$ cat src/rtl/formula_sweep_checker_cex_slot.sv
// cex_slot: single-entry valid/ready holding register for one counterexample
module cex_slot #(
   parameter int W = 25
) (
   input  logic         clk,
   input  logic         rst,
   input  logic         clr,
   input  logic         load,
   input  logic [W-1:0] load_vec,
   input  logic         ready,
   output logic         valid,
   output logic [W-1:0] vec
);
   // a load wins over a same-edge handshake so no bubble is inserted
   always_ff @(posedge clk or posedge rst)
      if (rst) begin
         valid <= 1'b0;
         vec <= '0;
      end else if (clr) valid <= 1'b0;
      else if (load) begin
         valid <= 1'b1;
         vec <= load_vec;
      end else if (ready) valid <= 1'b0;
endmodule

$ cat config.mk
export PLATFORM = asap7
export DESIGN_NAME = cex_slot
export DESIGN_NICKNAME = d
export VERILOG_FILES = /design/src/rtl/formula_sweep_checker_cex_slot.sv
export SDC_FILE = /design/constraint.sdc
export NUM_CORES = 1
export LEC_CHECK = 0
export BUFFER_PORTS_ARGS = -buffer_cell BUFx4_ASAP7_75t_R
export CELL_PAD_IN_SITES_DETAIL_PLACEMENT = 0
export CELL_PAD_IN_SITES_GLOBAL_PLACEMENT = 1
export CORE_AREA = 1.2 1.2 8.7 8.9
export CORNER = BC
export DETAILED_ROUTE_END_ITERATION = 7
export DIE_AREA = 0 0 9.9 10.1
export PLACE_DENSITY_LB_ADDON = 0.1
export RECOVER_POWER = 50
export SYNTH_ARGS = -nofsm -noshare
export SYNTH_HDL_FRONTEND = slang
export SYNTH_SLANG_ARGS = --single-unit
$ cat constraint.sdc
# times in ps, capacitances in fF
create_clock -name clk -period 80 [get_ports clk]
set_input_delay 8 -clock clk [delete_from_list [all_inputs] [get_ports clk]]
set_output_delay 8 -clock clk [all_outputs]
set_load 5 [all_outputs]
==> summary.md, run 1 <==
| Metric | Value |
|---|---|
| CTS tree | `done` |
| Final ANT Viol Nets | `0` |
| Die Wd | `9.90 microns` |
| Die Y | `approximately 10 microns` |
| Root Driver | `BUFx2` |
| Ys async rst share | `1.00` |
| CP bufs+invs | `2` |
| Grt total ovfl | `0` |
| Nets@finish | `244` |
| Final WS setup | `-40.7 ps` |
| RSZ-0062 raised after global routing | `yes` |
| MaxCap Viol Count | `0` |
| R2R depth | `3` |
| Antenna diodes | `0` |
| Final setup violation count | `52` |
| H-tree depth | `1` |
| Hold endpoint | `valid` |
| Fillcell total | `just over 300` |
| Synthesis-to-finish area growth | `62.7%` |
| Total core area | `approximately 54 sq um` |
| Min-delay src | `clr` |
| First-pass GRT wire length | `658 microns` |
| CTS Buf Count | `3` |
| Slowest CP cell | `DFFASRHQNx1` |
| Clock Sink Count | `26` |
| Final worst path period share | `1.51` |
| Hold WC Path Type | `in -> reg` |
| Share of layout cells above drive strength 1 | `0.717` |
| First DRT Iteration DRCs | `37` |
| Cell row count | `27` |
| Reported leakage power | `around 0.017 uW` |
| CP Launch Type | `flip-flop` |
| Max clock buf depth | `2` |
| Synth area leader | `DFFASRHQNx1` |
| Routability cong. | `between 0.5 and 0.6` |
| Max FO, Critical Path | `2` |
| Worst Hold Depth | `4` |
| Vias per cell | `between 5 and 6` |
| Sequential area share after synthesis | `0.563` |
| Max transition margin | `0.726` |
| Min Tclk post-route | `about 120 ps` |
| Status | `finished with violations` |
| CP max stage delay | `between 40 and 50 ps` |
| Slew Limit Fails | `0` |
| Most frequent cells after synthesis | `INVx1 (27), DFFASRHQNx1 (26), OA21x2 (26), OR3x2 (15)` |
| DR DRC count | `0` |
| Final hold vios | `0` |
| Largest net degree at the start of global routing | `27` |
| Routed len/inst | `~1.5 microns` |
| Critical Path AT | `between 100 and 150 ps` |
| Max IR drop VDD | `between 0.008 and 0.009 V` |
| Clk pin slew, worst setup/hold paths | `30 ps` |
| Sum Neg Setup Slack | `-1098 ps` |
| CP cell instances | `INVx1 -> BUFx6f` |
| Drt pass-1 iters | `2` |
| Post-DP HPWL | `about 300 microns` |
| Pwr dens | `about 46,000 mW/mm^2` |
| Multi-input combinational cell area | `around 5.5 sq um` |
| Initial Util | `0.322` |
| R2r endpoint | `valid` |
| Yosys cell types | `13` |
| Reg2reg start | `valid` |
| Io pins | `between 50 and 60` |
| Total track usage | `0.0513` |
| Delay-heaviest family, CP | `flip-flops` |
| Count leader, synth | `INVx1` |
| Area share of the largest cell type after synthesis | `0.563` |
| R2R setup slack | `-17 ps` |
| Average size of a mapped cell | `around 0.15 sq um` |
| Port bufs | `55` |
| Synth Flop Type | `DFFASRHQNx1` |
| Clock Latency Late Sink | `around 36 ps` |
| Yosys warnings | `1` |
| Routed wire length | `402 microns` |
| Register area | `9.86 sq um` |
| Kind of critical path | `reg -> out` |
| Clk_skew | `0 ps` |
| Tot Pwr | `1320 uW` |
| Vias in the first global route | `roughly 1,400` |
| Vias | `between 1,000 and 1,500` |
| Syn Inst Count | `~120` |
| Max Fclk | `8280 MHz` |
| Worst setup EP type | `primary output` |
| Failing checks | `negative setup slack` |
| Worst slew pin tran | `about 90 ps` |
| Top post-synthesis cells by area | `DFFASRHQNx1 (56%), OA21x2 (15%), OR3x2 (8.7%)` |
| Die area | `100 sq um` |
| Synthesized area | `around 18 sq um` |
| Synthesis-stage register bit count | `26` |
| Critical path data required time | `between 70 and 80 ps` |
[worst min-delay path: stages]
cell and delay [ps]:
BUFx2 10, BUFx4 18, INVx3 5, OA21x2 11
[metal layers]
| layer | GRT usage | routed length (microns) | up-vias |
|---|---|---|---|
| M1 | - | - | 528 |
| M2 | 0.106 | 152 | 745 |
| M3 | 0.100 | 191 | 76 |
| M4 | 0.0218 | 32 | 32 |
| M5 | 0.0239 | 27 | 0 |
| M6 | 0 | 0 | 0 |
| M7 | 0 | 0 | - |
[flip-flops by register name (all words and copies together) (netlist names)]
register  flops
valid         1
vec          25
[logic make-up (layout without fill, tap and decap cells)]
family                 Yosys count  count (layout)  share of synthesized area
AO/OA/AOI/OAI                   26              26                      0.152
flip-flops                      26              26                      0.563
AND/OR/NAND/NOR                 27              27                      0.163
other                            1              26                    0.00250
buffers and inverters           35             107                      0.120
[metrics by stage]
step,instances,worst slack (ps),util,instance area (sq um),hold WS [ps]
after floorplan,140,-5.91,-,19.0,11.4
after global placement,246,-17.9,0.475,25.8,31.4
after detailed placement,246,-19.0,0.475,25.8,32.0
after CTS,263,-39.7,0.521,28.3,0.687
after global routing,266,-45.8,0.524,28.5,0.121
final,266,-40.7,0.524,28.5,1.51
[placed cells by master (no fill, tap or decap), drive strengths merged]
cell and instances:
BUF 78, INV 29, OA21 26, DFFASRHQN 26, TIEHI 26, OR3 25
AND2 1, NOR2 1
[power by group]
group | internal [uW] | leakage, uW | switching [uW] | total [uW]
Combinational | 327 | 0.0138 | 267 | 593
Clock | 51.7 | 0.000130 | 136 | 187
Sequential | 501 | 0.00318 | 34.0 | 535
Total | 879 | 0.0171 | 436 | 1320
[layout make-up]
| class | count | area share |
|---|---|---|
| inverters | 29 | 0.0599 |
| multi-input cells | 53 | 0.193 |
| well taps | 54 | 0.0553 |
| flip-flops and latches | 26 | 0.346 |
| tie cells | 26 | 0.0399 |
| clock buffers | 3 | 0.00768 |
| repair buffers | 75 | 0.298 |
[worst max path at each step]
| stage | start | end | slack, ps | cells after the start |
|---|---|---|---|---|
| 2_1_floorplan | vec[0] | vec[0] | -6 | 2 |
| 3_3_place_gp | clr | vec[21] | -18 | 4 |
| 3_5_place_dp | clr | vec[1] | -19 | 4 |
| 4_1_cts | valid | valid | -40 | 2 |
| 5_1_grt | valid | valid | -46 | 2 |
| 6_report | valid | valid | -41 | 2 |
[timing repair]
item,in CTS,in global routing
setup buffers,10,6
endpoints found under the hold margin,27,0
setup endpoints to repair,35,52
gates resized for setup,52,0
pin swaps,1,0
hold buffers,4,0
Power figures use the tool's default switching activity.
==> inputs of run 2 (changes only) <==
--- a/config.mk
+++ b/config.mk
@@ -14,6 +14,7 @@
 export DIE_AREA = 0 0 9.9 10.1
 export PLACE_DENSITY_LB_ADDON = 0.1
 export RECOVER_POWER = 50
+export SKIP_CTS_REPAIR_TIMING = 1
 export SYNTH_ARGS = -nofsm -noshare
 export SYNTH_HDL_FRONTEND = slang
 export SYNTH_SLANG_ARGS = --single-unit
==> run 2 against run 1 <==
The flow still finishes with violations (negative setup slack). Routed wire length fell by 1.5%. Sequential share of layout area rose by 0.21 points. Clock-buffer cell count did not move. Via count fell by 3.7%.
==> summary.md, run 2 (synthesized netlist as in run 1, its figures left out) <==
| Metric | Value |
|---|---|
| Final worst path period share | `1.52 (+0.00618)` |
| Reported leakage power | `0.0170 uW (-0.88%)` |
| Clk_skew | `0 ps (unchanged)` |
| Clock Sink Count | `26 (unchanged)` |
| H-tree depth | `1 (unchanged)` |
| Seq pwr share | `0.409 (+0.002)` |
| Max IR drop VDD | `0.00871 V (+0.45%)` |
| Largest register by flop count | `vec` |
| RSZ-0062 raised after global routing | `yes` |
| Antenna diodes | `0 (unchanged)` |
| Die area | `100 sq um (unchanged)` |
| Max clock buf depth | `2 (unchanged)` |
| Final ANT Viol Nets | `0 (unchanged)` |
| Share of layout cells above drive strength 1 | `0.714 (-0.00270)` |
| Routed wire length | `396 microns (-1.5%)` |
| Critical Path AT | `113 ps (about the same)` |
| Regs by FF count | `vec (25), valid (1)` |
| Synthesis-to-finish area growth | `61.7%` |
| Commonest non-fill, non-tap cell in the layout | `BUFx4` |
| MaxCap Viol Count | `0 (unchanged)` |
| Placed instance area | `25.8 sq um (unchanged)` |
| Combinational power share | `0.447 (-0.004)` |
| Int Power | `873 uW (-0.67%)` |
| Clk pin slew, worst setup/hold paths | `31 ps (about the same)` |
| Status | `finished with violations` |
| Max transition margin | `0.728 (+0.00213)` |
| Post-DP HPWL | `296 microns (unchanged)` |
| Worst setup EP type | `primary output` |
| Post-Place Worst Slack | `-19.0 ps (unchanged)` |
| Hold WC Path Type | `in -> reg` |
| Vias in the first global route | `1,337 (-6.2%)` |
| Non-Filler Instances | `264 (-0.75%)` |
| Clock network fraction of total power | `0.145 (+0.003)` |
| Io pins | `56 (unchanged)` |
| Port bufs | `55 (unchanged)` |
| Critical path data required time | `72 ps (about the same)` |
| Worst slew pin tran | `86.9 ps (-0.682 ps)` |
| Max FO, Critical Path | `2 (unchanged)` |
| Post-layout util | `0.521 (-0.00322)` |
| CP Launch Type | `flip-flop` |
| Routability cong. | `0.540 (unchanged)` |
| Sw frac | `0.333 (+0.00114)` |
| Final setup violation count | `52 (unchanged)` |
| Largest net degree at the start of global routing | `27 (unchanged)` |
| Vias | `1,330 (-3.7%)` |
| Failing checks | `negative setup slack` |
| Kind of critical path | `reg -> out` |
| Clock Latency Late Sink | `36 ps (about the same)` |
| Initial Util | `0.322 (unchanged)` |
| Total placed cells including tap cells | `246 (unchanged)` |
| DR DRC count | `0 (unchanged)` |
| Routed len/inst | `1.50 microns (-0.75%)` |
| First-pass GRT wire length | `617 microns (-6.2%)` |
| Total track usage | `0.0483 (-0.00294)` |
| Pwr dens | `46,200 mW/mm^2 (+0.11%)` |
| Drt pass-1 iters | `3 (+1)` |
| Final hold vios | `0 (unchanged)` |
| CTS tree | `done` |
| Largest register FFs | `25 (unchanged)` |
| Most frequent cells in the layout | `BUFx4 (29), BUFx6f (27), OA21x2 (26), DFFASRHQNx1 (26), TIEHIx1 (26)` |
| Total core area | `54.3 sq um (unchanged)` |
| Sw Pwr | `436 uW (-0.16%)` |
| Slew Limit Fails | `0 (unchanged)` |
| Nets@finish | `242 (-0.82%)` |
| Die Wd | `9.90 microns (unchanged)` |
| Vias per cell | `5.04 (-3.0%)` |
| Min Tclk post-route | `121 ps (+0.494 ps)` |
| Die Y | `10.1 microns (unchanged)` |
| CTS Buf Count | `3 (unchanged)` |
| Root Driver | `BUFx2` |
| Grt total ovfl | `0 (unchanged)` |
| Cell area after layout | `28.3 sq um (-0.61%)` |
| Max Fclk | `8250 MHz (-0.41%)` |
| First DRT Iteration DRCs | `46 (+24%)` |
| Final WS setup | `-41.2 ps (-0.494 ps)` |
| Worst hold slack | `1.23 ps (-0.281 ps)` |
| Cell row count | `27 (unchanged)` |
-- run 2: changes by cell type in the layout (fill, tap and decap cells not counted), sizes merged --
cell,delta
BUF,-2
-- run 2: final timing paths --
| kind | startpoint | end | slack, ps | cells after the start |
|---|---|---|---|---|
| setup / recovery | valid | valid | -41 | 2 |
| hold / removal | clr | valid | 1 | 4 |
| setup reg to reg | valid | valid | -16 | 3 |
| hold reg to reg | vec[14] | vec[14] | 52 | 2 |
| max in group asynchronous | rst | vec[22] | 43 | 4 |
| min in group asynchronous | rst | vec[8] | 13 | 4 |
-- run 2: stage by stage --
| stage | setup TNS (ps) | power, uW |
|---|---|---|
| CTS | -1095 | 1220 |
| finish | -1078 | 1310 |
| detailed placement | -457 | 1030 |
| floorplan | -148 | 846 |
| global placement | -436 | 1030 |
| global route | -1281 | 1350 |
-- run 2: critical path, cell delays in order (launching register included) --
cell	delay [ps]
DFFASRHQNx1	49
INVx1	12
BUFx6f	15
-- run 2: cell type report --
type	count	area [sq um]
tie	26	1.14
clock buffer	3	0.219
tap	54	1.57
multi-input combinational	53	5.51
sequential	26	9.86
fill	307	26.0
timing repair buffer	73	8.31
inverter	29	1.71
-- run 2: routing by layer --
layer | global-route usage | wire [microns] | vias to the layer above
M7 | 0 | 0 | -
M6 | 0 | 0 | 0
M5 | 0.0218 | 22 | 0
M4 | 0.0234 | 35 | 32
M3 | 0.0931 | 192 | 74
M2 | 0.0994 | 146 | 700
M1 | - | - | 524
-- run 2: power by group through the flow --
stage	logic, uW	clock network [uW]	registers, uW
2_1_floorplan	299	0	546
3_3_place_gp	480	0	547
3_5_place_dp	482	0	548
4_1_cts	483	197	535
5_1_grt	607	209	538
6_report	585	189	535
